===== src/rtl/writeback_store.sv =====
// rtl/writeback_store.sv - writeback stage: register-file write port and two-beat bus store (optional WB_FORWARD_EN bypass outputs)
module writeback_store #(
    parameter int BUS_DATA_WIDTH = 64,
    parameter int BUS_TAG_WIDTH  = 13
) (
    input  logic                      clk,
    input  logic                      reset_n,
    input  logic [BUS_DATA_WIDTH-1:0] inReadData,
    input  logic [BUS_DATA_WIDTH-1:0] inResult,
    input  logic [BUS_DATA_WIDTH-1:0] inDataReg2,
    input  logic [4:0]                inDestRegister,
    input  logic                      inMemOrReg,
    input  logic                      inRegWrite,
    input  logic                      inMemWrite,
    input  logic [1:0]                inStoreType,
    input  logic                      bus_reqack,
    output logic                      bus_reqcyc,
    output logic [BUS_DATA_WIDTH-1:0] bus_req,
    output logic [BUS_TAG_WIDTH-1:0]  bus_reqtag,
    output logic                      outRegWriteEn,
    output logic [4:0]                outWriteReg,
    output logic [BUS_DATA_WIDTH-1:0] outWriteData,
    output logic                      outStall,
`ifdef WB_FORWARD_EN
    output logic                      outFwdValid,
    output logic [4:0]                outFwdReg,
    output logic [BUS_DATA_WIDTH-1:0] outFwdData,
`endif
    output logic                      outStoreDone
);

    typedef enum logic [1:0] {IDLE, ADDR, DATA} state_t;

    // Write request to the memory target; the low two bits carry the store size.
    localparam logic [BUS_TAG_WIDTH-1:0] TAG_BASE = BUS_TAG_WIDTH'(13'h0100);

    state_t                    state, state_next;
    logic [BUS_DATA_WIDTH-1:0] addr, addr_next;
    logic [BUS_DATA_WIDTH-1:0] data, data_next;
    logic [1:0]                stype, stype_next;

    logic                      reqcyc_next;
    logic [BUS_DATA_WIDTH-1:0] req_next;
    logic [BUS_TAG_WIDTH-1:0]  reqtag_next;
    logic                      wen_next;
    logic [4:0]                wreg_next;
    logic [BUS_DATA_WIDTH-1:0] wdata_next;
    logic                      done_next;
    logic                      reg_write_ok;
    logic [BUS_DATA_WIDTH-1:0] sel_data;

    assign reg_write_ok = inRegWrite & ~inMemWrite & (inDestRegister != 5'd0);
    assign sel_data     = inMemOrReg ? inReadData : inResult;

`ifdef WB_FORWARD_EN
    assign outFwdValid = (state == IDLE) & reg_write_ok;
    assign outFwdReg   = inDestRegister;
    assign outFwdData  = sel_data;
`endif

    always_comb begin
        state_next  = state;
        addr_next   = addr;
        data_next   = data;
        stype_next  = stype;
        reqcyc_next = bus_reqcyc;
        req_next    = bus_req;
        reqtag_next = bus_reqtag;
        wen_next    = 1'b0;
        wreg_next   = outWriteReg;
        wdata_next  = outWriteData;
        done_next   = 1'b0;
        case (state)
            IDLE: begin
                wen_next    = reg_write_ok;
                wreg_next   = inDestRegister;
                wdata_next  = sel_data;
                reqcyc_next = 1'b0;
                req_next    = '0;
                reqtag_next = '0;
                if (inMemWrite) begin
                    addr_next   = inResult;
                    data_next   = inDataReg2;
                    stype_next  = inStoreType;
                    state_next  = ADDR;
                    reqcyc_next = 1'b1;
                    req_next    = inResult;
                    reqtag_next = TAG_BASE | BUS_TAG_WIDTH'(inStoreType);
                end
            end
            ADDR: begin
                // Unacked beats repeat unchanged until the bus takes them.
                req_next = addr;
                if (bus_reqack) begin
                    state_next  = DATA;
                    req_next    = data;
                    reqtag_next = TAG_BASE | BUS_TAG_WIDTH'(stype);
                end
            end
            DATA: begin
                req_next = data;
                if (bus_reqack) begin
                    state_next  = IDLE;
                    done_next   = 1'b1;
                    reqcyc_next = 1'b0;
                    req_next    = '0;
                    reqtag_next = '0;
                end
            end
            default: state_next = IDLE;
        endcase
    end

    always_ff @(posedge clk or negedge reset_n) begin
        if (!reset_n) begin
            state         <= IDLE;
            addr          <= '0;
            data          <= '0;
            stype         <= '0;
            bus_reqcyc    <= 1'b0;
            bus_req       <= '0;
            bus_reqtag    <= '0;
            outRegWriteEn <= 1'b0;
            outWriteReg   <= '0;
            outWriteData  <= '0;
            outStall      <= 1'b0;
            outStoreDone  <= 1'b0;
        end else begin
            state         <= state_next;
            addr          <= addr_next;
            data          <= data_next;
            stype         <= stype_next;
            bus_reqcyc    <= reqcyc_next;
            bus_req       <= req_next;
            bus_reqtag    <= reqtag_next;
            outRegWriteEn <= wen_next;
            outWriteReg   <= wreg_next;
            outWriteData  <= wdata_next;
            outStall      <= (state_next != IDLE);
            outStoreDone  <= done_next;
        end
    end

endmodule

===== config.mk =====
export PLATFORM = asap7
export DESIGN_NAME = writeback_store
export DESIGN_NICKNAME = d
export VERILOG_FILES = /design/src/rtl/writeback_store.sv
export SDC_FILE = /design/constraint.sdc
export NUM_CORES = 1
export LEC_CHECK = 0
export BUFFER_PORTS_ARGS = -buffer_cell BUFx2_ASAP7_75t_R
export CAP_MARGIN = 10
export CORE_MARGIN = 2
export CORE_UTILIZATION = 55
export CORNER = WC
export DETAILED_ROUTE_END_ITERATION = 10
export PLACE_DENSITY = 0.77
export SLEW_MARGIN = 40
export SYNTH_ARGS = -nofsm -noshare
export SYNTH_HDL_FRONTEND = slang
export SYNTH_SLANG_ARGS = --single-unit

===== constraint.sdc =====
# times in ps, capacitances in fF
create_clock -name clk -period 455 [get_ports clk]
set_clock_uncertainty 5 [all_clocks]
set_input_delay 45.5 -clock clk [delete_from_list [all_inputs] [get_ports clk]]
set_output_delay 45.5 -clock clk [all_outputs]
set_load 3 [all_outputs]

===== asap7_excerpts/config.mk =====
# Excerpt of asap7/config.mk
# A value set with ?= is a default, which the design's own settings replace.
export DONT_USE_CELLS          = *x1p*_ASAP7* *xp*_ASAP7*
export DONT_USE_CELLS          += SDF* ICG*
export IO_PLACER_H             ?= M4
export IO_PLACER_V             ?= M5
export MIN_ROUTING_LAYER       ?= M2
export MIN_CLK_ROUTING_LAYER   ?= M4
export MAX_ROUTING_LAYER       ?= M7

===== asap7_excerpts/tech.lef =====
# Excerpt of asap7/lef/asap7_tech_1x_201209.lef
LAYER M1
  TYPE ROUTING ;
  DIRECTION VERTICAL ;
  PITCH 0.036 ;
  WIDTH 0.018 ;
END M1
LAYER M2
  TYPE ROUTING ;
  DIRECTION HORIZONTAL ;
  WIDTH 0.018 ;
  PITCH 0.045 0.036 ;
END M2
LAYER M3
  TYPE ROUTING ;
  DIRECTION VERTICAL ;
  PITCH 0.036 ;
  WIDTH 0.018 ;
END M3
LAYER M4
  TYPE ROUTING ;
  DIRECTION HORIZONTAL ;
  PITCH 0.048 ;
  WIDTH 0.024 ;
END M4
LAYER M5
  TYPE ROUTING ;
  DIRECTION VERTICAL ;
  PITCH 0.048 ;
  WIDTH 0.024 ;
END M5
LAYER M6
  TYPE ROUTING ;
  DIRECTION HORIZONTAL ;
  PITCH 0.064 ;
  WIDTH 0.032 ;
END M6
LAYER M7
  TYPE ROUTING ;
  DIRECTION VERTICAL ;
  PITCH 0.064 ;
  WIDTH 0.032 ;
  TYPE ROUTING ;
  DIRECTION VERTICAL ;
END M7
# Excerpt of asap7/lef/asap7sc7p5t_28_R_1x_220121a.lef
SITE asap7sc7p5t
  CLASS CORE ;
  SIZE 0.054 BY 0.270 ;
END asap7sc7p5t

===== asap7_excerpts/setRC.tcl =====
# Excerpt of asap7/setRC.tcl
# Resistance in kohm and capacitance in fF, per um of wire. Final timing uses extracted values instead.
set_layer_rc -layer M2 -resistance 4.62311E-02 -capacitance 1.84542E-01
set_layer_rc -layer M3 -resistance 3.63251E-02 -capacitance 1.53955E-01
set_layer_rc -layer M4 -resistance 2.03083E-02 -capacitance 1.89434E-01
set_layer_rc -layer M5 -resistance 1.93005E-02 -capacitance 1.71593E-01
set_layer_rc -layer M6 -resistance 1.18619E-02 -capacitance 1.76146E-01
set_layer_rc -layer M7 -resistance 1.25311E-02 -capacitance 1.47030E-01
set_wire_rc -signal -resistance 3.23151E-02 -capacitance 1.73323E-01
set_wire_rc -clock -resistance 5.13971E-02 -capacitance 1.44549E-01

===== asap7_excerpts/cells.lib =====
/* Parts of the Liberty data used for synthesis and timing (excerpt, values as in the source).
   Cells: for some kinds of gate, the type with the most instances after synthesis (run 1). It also
   covers part of the worst setup path after layout (run 1). Delay tables are given for some arcs of
   that path. Where several tables fit an arc's edges, the slowest sets its delay; tables that set
   no delay on this path are left out. The other tables are samples, cut to their first index
   points. Units and nominal conditions, the same in each file, are given once. Everything else is
   left out. */
/* asap7/lib/NLDM/asap7sc7p5t_AO_RVT_SS_nldm_211120.lib.gz */
library (asap7sc7p5t_AO_RVT_SS_nldm_211120) {
  delay_model : table_lookup;
  capacitive_load_unit (1,ff);
  leakage_power_unit : "1pW";
  time_unit : "1ps";
  voltage_unit : "1V";
  input_threshold_pct_fall : 50;
  input_threshold_pct_rise : 50;
  nom_temperature : 100;
  nom_voltage : 0.63;
  output_threshold_pct_fall : 50;
  output_threshold_pct_rise : 50;
  slew_lower_threshold_pct_fall : 10;
  slew_lower_threshold_pct_rise : 10;
  slew_upper_threshold_pct_fall : 90;
  slew_upper_threshold_pct_rise : 90;
  operating_conditions (PVT_0P63V_100C) {
    process : 1;
    temperature : 100;
    voltage : 0.63;
  }
  lu_table_template (delay_template_7x7_x1) {
    variable_1 : input_net_transition;
    variable_2 : total_output_net_capacitance;
  }
  cell (AO21x1_ASAP7_75t_R) {
    area : 0.08748;
    leakage_power () {
      value : 1595.57;
    }
    pin (Y) {
      direction : output;
      function : "(A1 * A2) + (B)";
      timing () {
        related_pin : "B";
        timing_sense : positive_unate;
        timing_type : combinational;
        when : "(!A1 * A2)";
        cell_fall (delay_template_7x7_x1) {
          index_1 ("5, 10, 20, 40, 80, 160, 320");
          index_2 ("0.72, 1.44, 2.88, 5.76, 11.52, 23.04, 46.08");
          values ( \
            "31.2939, 35.9284, 43.8623, 58.3496, 86.4216, 142.189, 253.517", \
            "32.5565, 37.1781, 45.1118, 59.6041, 87.6796, 143.442, 254.774", \
            "34.9007, 39.5338, 47.4676, 61.9615, 90.0488, 145.816, 257.153", \
            "39.6074, 44.2429, 52.202, 66.7101, 94.7986, 150.574, 261.908", \
            "46.4002, 51.3717, 59.6695, 74.382, 102.516, 158.295, 269.628", \
            "56.1711, 61.4026, 69.9784, 84.9869, 113.421, 169.265, 280.581", \
            "69.7435, 75.4813, 84.6152, 100.108, 128.731, 184.926, 296.471" \
          );
        }
      }
    }
    pin (A1) {
      direction : input;
      capacitance : 0.514506;
    }
    pin (A2) {
      direction : input;
      capacitance : 0.528252;
    }
    pin (B) {
      direction : input;
      capacitance : 0.529141;
    }
  }
}
/* asap7/lib/NLDM/asap7sc7p5t_INVBUF_RVT_SS_nldm_220122.lib.gz */
library (asap7sc7p5t_INVBUF_RVT_SS_nldm_211120) {
  lu_table_template (delay_template_7x7_x1) {
    variable_1 : input_net_transition;
    variable_2 : total_output_net_capacitance;
  }
  cell (BUFx2_ASAP7_75t_R) {
    area : 0.0729;
    pin (Y) {
      direction : output;
      function : "A";
      timing () {
        related_pin : "A";
        timing_sense : positive_unate;
        timing_type : combinational;
        cell_fall (delay_template_7x7_x1) {
          index_1 ("5, 10, 20, 40, 80, 160, 320");
          index_2 ("1.44, 2.88, 5.76, 11.52, 23.04, 46.08, 92.16");
          values ( \
            "27.6902, 32.3373, 40.2369, 54.6986, 82.7959, 138.678, 250.223", \
            "29.3422, 33.9744, 41.8852, 56.3616, 84.4575, 140.361, 251.908", \
            "32.9584, 37.607, 45.5072, 60.0092, 88.1342, 144.035, 255.588", \
            "39.9892, 44.6455, 52.5143, 66.8659, 94.9252, 150.788, 262.339", \
            "51.0861, 56.051, 64.2226, 78.8034, 106.827, 162.144, 273.686", \
            "65.5947, 71.0918, 79.6918, 94.6481, 122.853, 178.479, 288.892", \
            "84.2326, 90.3932, 99.7744, 115.247, 143.56, 199.475, 310.949" \
          );
        }
      }
    }
    pin (A) {
      direction : input;
      capacitance : 0.5065;
    }
  }
  cell (INVx1_ASAP7_75t_R) {
    area : 0.04374;
    leakage_power () {
      value : 707.158;
    }
    pin (Y) {
      direction : output;
      function : "!A";
    }
    pin (A) {
      direction : input;
      capacitance : 0.578766;
    }
  }
}
/* asap7/lib/NLDM/asap7sc7p5t_SEQ_RVT_SS_nldm_220123.lib */
library (asap7sc7p5t_SEQ_RVT_SS_nldm_220123) {
  power_lut_template (passive_power_template_7x1) {
    variable_1 : input_transition_time;
  }
  cell (DFFASRHQNx1_ASAP7_75t_R) {
    area : 0.37908;
    leakage_power () {
      value : 4004.39;
    }
    pin (QN) {
      direction : output;
      function : "IQN";
    }
    pin (CLK) {
      direction : input;
      capacitance : 0.433982;
      internal_power () {
        when : "(!D * !RESETN * !SETN * !QN)";
        rise_power (passive_power_template_7x1) {
          index_1 ("5, 10, 20");
          values ( \
            "0.212268, 0.210696, 0.208206" \
          );
        }
      }
    }
    pin (D) {
      direction : input;
      capacitance : 0.527811;
    }
    pin (RESETN) {
      direction : input;
      capacitance : 0.704025;
    }
    pin (SETN) {
      direction : input;
      capacitance : 1.02641;
    }
    ff (IQN,IQNN) {
      clear : "!SETN";
      clocked_on : "CLK";
      next_state : "!D";
      preset : "!RESETN";
    }
  }
}
/* asap7/lib/NLDM/asap7sc7p5t_SIMPLE_RVT_SS_nldm_211120.lib.gz */
library (asap7sc7p5t_SIMPLE_RVT_SS_nldm_211120) {
  power_lut_template (power_template_7x7_x1) {
    variable_1 : input_transition_time;
    variable_2 : total_output_net_capacitance;
  }
  cell (NOR2x1_ASAP7_75t_R) {
    area : 0.08748;
    leakage_power () {
      value : 1352.53;
    }
    pin (Y) {
      direction : output;
      function : "(!A * !B)";
      internal_power () {
        related_pin : "B";
        rise_power (power_template_7x7_x1) {
          index_1 ("5, 10, 20");
          index_2 ("0.72, 1.44, 2.88");
          values ( \
            "0.179063, 0.181669, 0.1831", \
            "0.174262, 0.177388, 0.180003", \
            "0.170389, 0.172932, 0.176836" \
          );
        }
      }
    }
    pin (A) {
      direction : input;
      capacitance : 0.940205;
    }
    pin (B) {
      direction : input;
      capacitance : 0.955654;
    }
  }
}

* Use of the excerpt's cells after synthesis (run 1)
** Cells by type
- INVx1 :: count 273, area of all instances 11.941 µm²
- DFFASRHQNx1 :: count 272, area of all instances 103.110 µm²
- NOR2x1 :: count 195, area of all instances 17.059 µm²
- AO21x1 :: count 139, area of all instances 12.160 µm²
- BUFx2 :: count 89, area of all instances 6.488 µm²
- other types (23) :: count 597, area of all instances 64.225 µm²
- all cells :: count 1565, area of all instances 214.982 µm²

* Slew, load and delay along the final worst setup path (run 1)
Loads are pin plus wire capacitance. Wire resistance can move a delay away from a plain table lookup.
** Launch
- Path type :: register -> register
- Clock arrival at the launching flip-flop :: 141.7 ps
** Arc by arc
- DFFASRHQNx1 :: timing arc CLK -> QN, transitions rise -> rise, wire delay to the input 0.0 ps, slew at the input 22.8 ps, load 6.25 fF, cell delay 128.9 ps, output arrival 270.6 ps
- AND3x4 :: timing arc B -> Y, transitions rise -> rise, wire delay to the input 0.4 ps, slew at the input 110.0 ps, load 22.56 fF, cell delay 96.9 ps, output arrival 367.8 ps
- BUFx6f :: timing arc A -> Y, transitions rise -> rise, wire delay to the input 3.9 ps, slew at the input 97.9 ps, load 37.13 fF, cell delay 76.7 ps, output arrival 448.5 ps
- NOR2x1 :: timing arc B -> Y, transitions rise -> fall, wire delay to the input 16.6 ps, slew at the input 115.5 ps, load 1.07 fF, cell delay 36.7 ps, output arrival 501.7 ps
- AO21x1 :: timing arc B -> Y, transitions fall -> fall, wire delay to the input 0.2 ps, slew at the input 36.7 ps, load 0.91 fF, cell delay 40.0 ps, output arrival 541.9 ps
- BUFx2 :: timing arc A -> Y, transitions fall -> fall, wire delay to the input 0.1 ps, slew at the input 19.2 ps, load 0.95 fF, cell delay 31.1 ps, output arrival 573.1 ps
** At the end point
- Data arrival time :: 573.2 ps
- Required time :: 579.6 ps
- Slack :: 6.4 ps

==> flow_summary_export.csv, run 1 <==
group,metric,value,unit
run_status,outcome,"finished, final reports clean",
cells_and_area,final_nets,2965,
timing,timing.setup.tns,0,ps
cells_and_area,drive_gt1_frac,0.4837,
synth,ys_seq_elements,272,
cells_and_area,seqCellArea,103.1,sq um
critical_path,worstSetupPathType,"register to register",
timing,maxSlewHeadroom,0.4299,
power_and_ir_drop,p_per_area,11640,mW/mm^2
placed_design,io_buffers,344,
routing,dr.pass1.iters,5,
clock_network,htree_levels,2,
timing,rsz0062_at_grt,"false",
critical_path,cp_data_required_time,580,ps
critical_path,worst_setup_path_start_kind,"register",
cells_and_area,final_common_cell,"BUFx2",
routing,drtAntennaViolNets,0,
timing,period_needed,448.6,ps
clock_network,postCtsHoldBufs,463,
cells_and_area,fillers,1565,
routing,wl_m4,1174,um
routing,wl_m3,3387,um
timing,clock.fmax,2229,MHz
routing,post_drt_wl_per_cell,2.321,um
critical_path,critPathTopFamily,"simple AND/OR/NAND/NOR gates",
critical_path,crit_buf_inv,2,
grt,grt_pass1_vias,17700,
floorplanning,die_w,23.77,um
clock_network,cts_sinks,272,
critical_path,critical_path_peak_fanout,41,
power_and_ir_drop,irDropWorstVdd,5.200,mV
routing,drc,0,
cells_and_area,antenna_cells,0,
clock_network,cts_root_buffer,"BUFx4",
grt,grt_max_degree,69,
synth,yosys_warnings,1,
routing,via_per_inst,6.969,
timing,tightest_slew,182.4,ps
run,maxCapViolCount,0,
clock_network,postCtsSetupBuffers,0,
routing,route.final.wire_length,6799,um
critical_path,crit_chain,"AND3x4 -> BUFx6f -> NOR2x1 -> AO21x1 -> BUFx2",
critical_path,slowest_stage,"DFFASRHQNx1",
critical_path,arrival,573,ps
floorplanning,ios,355,
grt,grt.overflow.total,0,
floorplanning,die_h,23.77,um
synth,synth_area,215.0,sq um
clock_network,cts_buffer_depth,3,
cells_and_area,area_growth_syn_to_layout,42.05,%
placed_design,gp_congestion,0.5771,
timing,slew_viol_final,0,
floorplanning,placeableCoreArea,383.2,sq um
cells_and_area,mostFrequentLayoutCells,"BUFx2 (979), INVx1 (273), DFFASRHQNx1 (272), TIEHIx1 (272), NOR2x1 (195)",
grt,grtUsageTotal,0.1289,
placed_design,placed_area,249.9,sq um
timing,whs,3.652,ps
power_and_ir_drop,total_power,0.003554,W
timing,period_share,0.9859,
critical_path,max_stage_delay,129,ps
clock_network,cts_made_buffers,36,
routing,drt_iter0_drc,664,
synth,ys_seq_area_frac,0.4796,
routing,vias,20410,
synth,synth.distinct_cells,28,
timing,setup_viol,0,
clock_network,tritoncts,"built",
power_and_ir_drop,p_leak,2930,nW
routing,m2Wirelength,1918,um
clock_network,path_clk_slew,23,ps
critical_path,crit_path_end_kind,"register",
cells_and_area,post-route-cell-area,305.4,sq um
placed_design,dp_hpwl,3924,um
floorplanning,start_util,0.5611,
synth,syn_inst,1565,
cells_and_area,multi_input_area,87.20,sq um
timing,hold_viol_final,0,
clock_network,worstSkewPairLatency,142,ps
worst_hold_path,hold_path_class,"input port to register",
floorplanning,rows,72,
grt,grt_pass1_wl,9488,um
floorplanning,dieArea,565.0,sq um
synth,syn_area_per_cell,0.1374,sq um
[worst min-delay path, cell delays in order]
cell     delay [ps]
BUFx8            53
NAND2x1          47
NOR2x1           22
[routing by layer]
metal  global-route usage  share of wire
M2                 0.2795           0.28
M3                 0.2659           0.50
M4                0.04773           0.17
M5                0.03809          0.046
M6                      0        0.00029
M7                      0        0.00015
[metrics by stage]
stage | utilization | setup WS [ps] | instances
final | 0.7970 | 6.403 | 2929
after global routing | 0.7970 | 2.025 | 2929
after CTS | 0.7650 | 22.15 | 2767
after detailed placement | 0.6522 | 44.79 | 2241
after global placement | 0.6522 | 54.29 | 2241
after floorplan | - | 85.82 | 1845
[state kept, by name (all words and copies together) (netlist names)]
name / count
outRegWriteEn: 1
outStall: 1
bus_req: 64
bus_reqcyc: 1
outStoreDone: 1
outWriteData: 64
outWriteReg: 5
addr: 64
data: 64
stype: 2
bus_reqtag: 3
state: 2
[cell usage after synthesis (all sizes together)]
| cell | count | share of area |
|---|---|---|
| OA22 | 2 | 0.0014 |
| DFFASRHQN | 272 | 0.48 |
| XNOR2 | 1 | 0.00081 |
| AND3 | 75 | 0.031 |
| NOR2 | 195 | 0.079 |
| TIELO | 1 | 0.00020 |
| OR2 | 2 | 0.00081 |
| AND2 | 1 | 0.00041 |
| NAND2 | 132 | 0.054 |
| OR3 | 1 | 0.00041 |
| INV | 274 | 0.056 |
| AO32 | 2 | 0.0011 |
| BUF | 143 | 0.059 |
| OA33 | 64 | 0.043 |
| OR5 | 1 | 0.00054 |
| OAI21 | 1 | 0.00054 |
| TIEHI | 1 | 0.00020 |
| OA21 | 64 | 0.030 |
| AOI21 | 64 | 0.035 |
| OA211 | 129 | 0.070 |
| AO21 | 139 | 0.057 |
| AND4 | 1 | 0.00047 |
[final timing paths]
check                            startpoint               end  slack [ps]  cells past startpoint
max                                state[0]          addr[52]           6                      5
min                              bus_reqack      outStoreDone           4                      3
max reg2reg                        state[0]          addr[52]           6                      5
min reg2reg                outWriteData[44]  outWriteData[44]          79                      1
max in group asynchronous           reset_n  outWriteData[24]         338                      5
min in group asynchronous           reset_n  outWriteData[50]          30                      5
[report_power, final]
part | switching [W] | total (W) | internal (W) | leakage (nW)
Combinational | 0.000952 | 0.00189 | 0.000932 | 2110
Sequential | 0.000201 | 0.00117 | 0.000965 | 646
Clock | 0.000207 | 0.000502 | 0.000295 | 171
Total | 0.00136 | 0.00355 | 0.00219 | 2930
[cell families after synthesis]
logic type,after synthesis,synth area share
flops,272,0.4796
simple gates,408,0.1668
compound gates,465,0.2380
buf+inv,417,0.1143
xor+xnor,1,0.0008138
other cells,2,0.0004069
[cell type report]
type	instances	share of cell area
clock buffer	60	0.02979
tie	282	0.04039
clock inverter	3	0.0008594
timing repair buffer	1020	0.2527
inverter	274	0.03934
tap	144	0.01375
sequential	272	0.3376
multi-input combinational	874	0.2856
(Power assumes the default switching activity.)
==> inputs of run 2 (changes only) <==
--- a/config.mk
+++ b/config.mk
@@ -6,10 +6,9 @@
 export NUM_CORES = 1
 export LEC_CHECK = 0
 export BUFFER_PORTS_ARGS = -buffer_cell BUFx2_ASAP7_75t_R
-export CAP_MARGIN = 10
-export CORE_MARGIN = 2
 export CORE_UTILIZATION = 55
 export CORNER = WC
+export CTS_BUF_LIST = BUFx8_ASAP7_75t_R
 export DETAILED_ROUTE_END_ITERATION = 10
 export PLACE_DENSITY = 0.77
 export SLEW_MARGIN = 40
==> run 2 against run 1 <==
Utilization decreased by 5.4 points. Cell area decreased by 6.8%. Global-route usage increased by 0.84 points. Via count decreased by 10%. Final cell count decreased by 9.6%. Worst setup slack improved by 21 ps. Critical path type unchanged. Largest cell class unchanged. Largest power group unchanged.
==> flow_summary_export.csv, run 2 (synthesis results as in run 1) <==
group,metric,value,unit
run_status,outcome,"finished, final reports clean",
timing,maxSlewHeadroom,0.4391,
floorplanning,die_w,21.77,um
cells_and_area,fin_util,0.7432,
placed_design,placed_area,251.0,sq um
placed_design,io_buffers,344,
routing,dr.pass1.iters,5,
grt,grt_pass1_wl,8669,um
floorplanning,placeableCoreArea,383.2,sq um
routing,route.final.wire_length,5444,um
timing,slew_viol_final,0,
clock_network,worstSkewPairLatency,112,ps
worst_hold_path,hold_path_class,"input port to register",
timing,tightest_slew,179.5,ps
power_and_ir_drop,p_leak,2644,nW
grt,grt_max_degree,104,
placed_design,gp_congestion,0.5714,
clock_network,cts_sinks,272,
clock_network,cts_made_buffers,35,
clock_network,postCtsSetupBuffers,0,
critical_path,crit_path_end_kind,"register",
timing,period_share,0.9393,
timing,worst_slack,27.60,ps
timing,hold_viol_final,0,
routing,drtAntennaViolNets,0,
clock_network,cts_root_buffer,"BUFx8",
clock_network,tritoncts,"built",
floorplanning,die_h,21.77,um
critical_path,worstSetupPathType,"register to register",
floorplanning,ios,355,
cells_and_area,mostFrequentLayoutCells,"BUFx2 (685), INVx1 (285), DFFASRHQNx1 (272), TIEHIx1 (272), NOR2x1 (195)",
clock_network,cts_buffer_depth,3,
run,maxCapViolCount,0,
power_and_ir_drop,irDropWorstVdd,4.805,mV
power_and_ir_drop,p_per_area,11610,mW/mm^2
clock_network,postCtsHoldBufs,334,
cells_and_area,drive_gt1_frac,0.4207,
cells_and_area,area_growth_syn_to_layout,32.45,%
critical_path,arrival,503,ps
routing,drc,0,
critical_path,worst_setup_path_start_kind,"register",
floorplanning,start_util,0.5611,
cells_and_area,final_nets,2686,
clock_network,path_clk_slew,22,ps
timing,timing.setup.tns,0,ps
routing,drt_iter0_drc,406,
timing,rsz0062_at_grt,"false",
timing,whs,7.526,ps
routing,vias,18310,
timing,period_needed,427.4,ps
cells_and_area,final_common_cell,"BUFx2",
critical_path,critical_path_peak_fanout,22,
timing,setup_viol,0,
routing,via_per_inst,6.918,
grt,grt.overflow.total,0,
cells_and_area,post-route-cell-area,284.7,sq um
grt,grt_pass1_vias,16910,
floorplanning,dieArea,473.9,sq um
grt,grtUsageTotal,0.1373,
cells_and_area,antenna_cells,0,
critical_path,cp_data_required_time,531,ps
routing,post_drt_wl_per_cell,2.057,um
placed_design,dp_slack,37.79,ps
placed_design,dp_hpwl,3588,um
clock_network,htree_levels,2,
timing,clock.fmax,2340,MHz
floorplanning,rows,72,
## run 2: final cells by class
cell class / count / area [sq um]
Multi-Input combinational cell: 874 / 87.20
Clock buffer: 44 / 7.698
Tap cell: 144 / 4.199
Clock inverter: 15 / 0.6998
Fill cell: 1824 / 98.42
Tie cell: 282 / 12.33
Sequential cell: 272 / 103.1
Timing Repair Buffer: 742 / 57.49
Inverter: 274 / 12.01
## run 2: worst paths after layout
check	from	end	slack (ps)	cells past startpoint
worst max-delay path	state[1]	bus_req[59]	28	4
min in group asynchronous	reset_n	outWriteData[25]	20	4
max in group asynchronous	reset_n	addr[44]	343	4
worst max register to register	state[1]	bus_req[59]	28	4
worst min register to register	outWriteData[54]	outWriteData[54]	78	1
worst min-delay path	inRegWrite	outRegWriteEn	8	4
## run 2: metrics by stage
step	cells	total power, W
after floorplan	1845	0.002485
after global placement	2250	0.002773
after detailed placement	2250	0.002798
after CTS	2643	0.003290
after global routing	2647	0.003420
final	2647	0.003307
## run 2: worst max-delay path, cell delays in order (launching register included)
cell and delay, ps:
DFFASRHQNx1 118, XNOR2x1 100, BUFx6f 70, AND3x1 46
OA33x2 39
## run 2: where the power goes
part / switching, W / internal (W) / leakage (nW)
Clock: 0.000195 / 0.000260 / 152
Combinational: 0.000876 / 0.000812 / 1850
Sequential: 0.000195 / 0.000966 / 646
Total: 0.00127 / 0.00204 / 2640
## run 2: per-layer routing
| layer | part of all wire | track usage | up-vias | wire [um] |
|---|---|---|---|---|
| M6 | 0 | 0 | 2 | 0 |
| M1 | - | - | 6717 | - |
| M4 | 0.15 | 0.04273 | 244 | 840 |
| M3 | 0.48 | 0.2766 | 1614 | 2628 |
| M2 | 0.32 | 0.3200 | 9730 | 1744 |
| M7 | 0 | 0 | - | 0 |
| M5 | 0.042 | 0.03611 | 4 | 229 |
==> inputs of run 3 (changes only) <==
--- a/config.mk
+++ b/config.mk
@@ -6,12 +6,12 @@
 export NUM_CORES = 1
 export LEC_CHECK = 0
 export BUFFER_PORTS_ARGS = -buffer_cell BUFx2_ASAP7_75t_R
-export CORE_UTILIZATION = 55
+export CORE_ASPECT_RATIO = 0.75
+export CORE_UTILIZATION = 57
 export CORNER = WC
 export CTS_BUF_LIST = BUFx8_ASAP7_75t_R
 export DETAILED_ROUTE_END_ITERATION = 10
-export PLACE_DENSITY = 0.77
-export SLEW_MARGIN = 40
+export PLACE_DENSITY = 0.8
 export SYNTH_ARGS = -nofsm -noshare
 export SYNTH_HDL_FRONTEND = slang
 export SYNTH_SLANG_ARGS = --single-unit
==> run 3 against run 2 <==
Die area down 3.0%. Sequential share of layout area down 0.89 points. Via count up 6.6%. Clock power down 2%. Combinational power up 5%. Largest power group unchanged. Critical endpoint is now data[47]. First-iteration DRC count up 66%. Global-route usage up 1.7 points. Critical path type unchanged. Sequential cell count unchanged. Worst setup slack worse by 16 ps.
==> flow_summary_export.csv, run 3 (synthesis results as in run 1) <==
group,metric,value,unit
critical_path,worst_setup_path_start_kind,"register",
placed_design,dp_hpwl,3613,um
power_and_ir_drop,p_leak,2741,nW
cells_and_area,antenna_cells,0,
timing,setup_viol,0,
floorplanning,die_h,18.82,um
critical_path,worstSetupPathType,"register to register",
floorplanning,placeableCoreArea,368.2,sq um
power_and_ir_drop,total_power,0.003387,W
routing,drt_iter0_drc,672,
power_and_ir_drop,clkPwrFrac,0.131,
routing,dr.pass1.iters,4,
timing,hold_viol_final,0,
critical_path,cp_data_required_time,541,ps
clock_network,htree_levels,1,
cells_and_area,final_nets,2807,
timing,period_share,0.9744,
worst_hold_path,hold_path_class,"input port to register",
critical_path,crit_path_end_kind,"register",
power_and_ir_drop,irDropWorstVdd,5.131,mV
power_and_ir_drop,p_sw,0.001321,W
routing,route.final.wire_length,6087,um
cells_and_area,final_common_cell,"BUFx2",
grt,grt_pass1_wl,9293,um
power_and_ir_drop,internal_power,0.002063,W
timing,clock.fmax,2255,MHz
critical_path,r2r_cells,5,
worst_hold_path,hold_depth,5,
timing,slew_viol_final,0,
floorplanning,ios,355,
clock_network,cts_root_buffer,"BUFx8",
cells_and_area,fillers,1515,
grt,grt.overflow.total,0,
grt,grt_max_degree,78,
power_and_ir_drop,switching_share,0.3899,
clock_network,worstSkewPairLatency,126,ps
critical_path,critical_path_peak_fanout,26,
routing,drtAntennaViolNets,0,
timing,whs,4.281,ps
clock_network,postCtsSetupBuffers,0,
power_and_ir_drop,p_per_area,11600,mW/mm^2
timing,period_needed,443.4,ps
floorplanning,die_w,24.43,um
power_and_ir_drop,sequentialPowerShare,0.345,
clock_network,cts_buffer_depth,3,
placed_design,gp_congestion,0.5714,
routing,wl_m4,989,um
run_status,outcome,"finished, final reports clean",
clock_network,cts_sinks,272,
clock_network,path_clk_slew,24,ps
power_and_ir_drop,comb_power_share,0.524,
routing,m2Wirelength,1714,um
floorplanning,start_util,0.5839,
timing,maxSlewHeadroom,0.3572,
routing,wl_m3,3090,um
run,maxCapViolCount,0,
floorplanning,dieArea,459.7,sq um
clock_network,cts_made_buffers,31,
clock_network,tritoncts,"built",
critical_path,arrival,530,ps
routing,post_drt_wl_per_cell,2.217,um
cells_and_area,area_growth_syn_to_layout,35.78,%
routing,vias,19510,
grt,grt_pass1_vias,18270,
grt,grtUsageTotal,0.1544,
floorplanning,rows,61,
routing,via_per_inst,7.106,
routing,drc,0,
timing,tightest_slew,205.7,ps
cells_and_area,drive_gt1_frac,0.4478,
cells_and_area,mostFrequentLayoutCells,"BUFx2 (822), INVx1 (284), DFFASRHQNx1 (272), TIEHIx1 (272), NOR2x1 (195)",
placed_design,io_buffers,344,
[run 3: cell types whose count changed in the layout (fill, tap and decap cells not counted), moves of 2 or more]
cell | before | now
INVx2 | 3 | 1
BUFx3 | 18 | 8
BUFx8 | 48 | 45
BUFx5 | 6 | 11
BUFx6f | 27 | 21
BUFx16f | 2 | 0
BUFx2 | 685 | 822
[run 3: through the flow]
step | std cells | setup slack (ps) | cell area (sq um) | util | setup TNS, ps
6_report | 2746 | 11.63 | 291.9 | 0.7927 | 0
3_3_place_gp | 2216 | 22.93 | 249.1 | 0.6766 | 0
2_1_floorplan | 1845 | 85.82 | 227.2 | - | 0
5_1_grt | 2746 | -0.08249 | 291.9 | 0.7927 | -0.08249
4_1_cts | 2726 | 10.54 | 290.4 | 0.7886 | 0
3_5_place_dp | 2216 | 17.34 | 249.1 | 0.6766 | 0
[run 3: cell type report]
| type | instances | area (sq um) | area share |
|---|---|---|---|
| tap | 122 | 3.558 | 0.01219 |
| clock inverter | 13 | 0.6124 | 0.002098 |
| tie | 282 | 12.33 | 0.04226 |
| sequential | 272 | 103.1 | 0.3532 |
| multi-input combinational | 875 | 87.31 | 0.2991 |
| clock buffer | 42 | 7.348 | 0.02517 |
| inverter | 274 | 12.01 | 0.04116 |
| timing repair buffer | 866 | 65.61 | 0.2248 |
[run 3: power groups by stage]
stage / Combinational [W] / Clock (W) / Sequential [W]
after CTS: 0.00174 / 0.000442 / 0.00116
after floorplan: 0.00134 / 0 / 0.00114
after global placement: 0.00159 / 0 / 0.00116
final: 0.00178 / 0.000444 / 0.00117
after global routing: 0.00184 / 0.000462 / 0.00118
after detailed placement: 0.00162 / 0 / 0.00117
[run 3: final timing paths]
kind,to,slack (ps),start
hold / removal,outWriteData[11],4,inResult[11]
setup reg to reg,data[47],12,state[1]
min in group asynchronous,outWriteData[1],8,reset_n
max in group asynchronous,bus_req[41],360,reset_n
hold reg to reg,outWriteData[55],79,outWriteData[55]
setup / recovery,data[47],12,state[1]
[run 3: what timing repair did]
action | 4_1_cts | 5_1_grt
hold buffers | 455 | 19
endpoints found under the hold margin | 327 | 22
setup endpoints to repair | 0 | 18
[run 3: critical path, cell delays in order (launching register included)]
cell	delay (ps)
DFFASRHQNx1	142
AND3x4	97
BUFx5	73
NOR2x1	25
AO21x1	30
BUFx2	29
[run 3: metal layers]
metal,global-route usage,part of all wire
M6,0,0.00082
M7,0,0
M5,0.04445,0.047
M3,0.3290,0.51
M4,0.04983,0.16
M2,0.3344,0.28
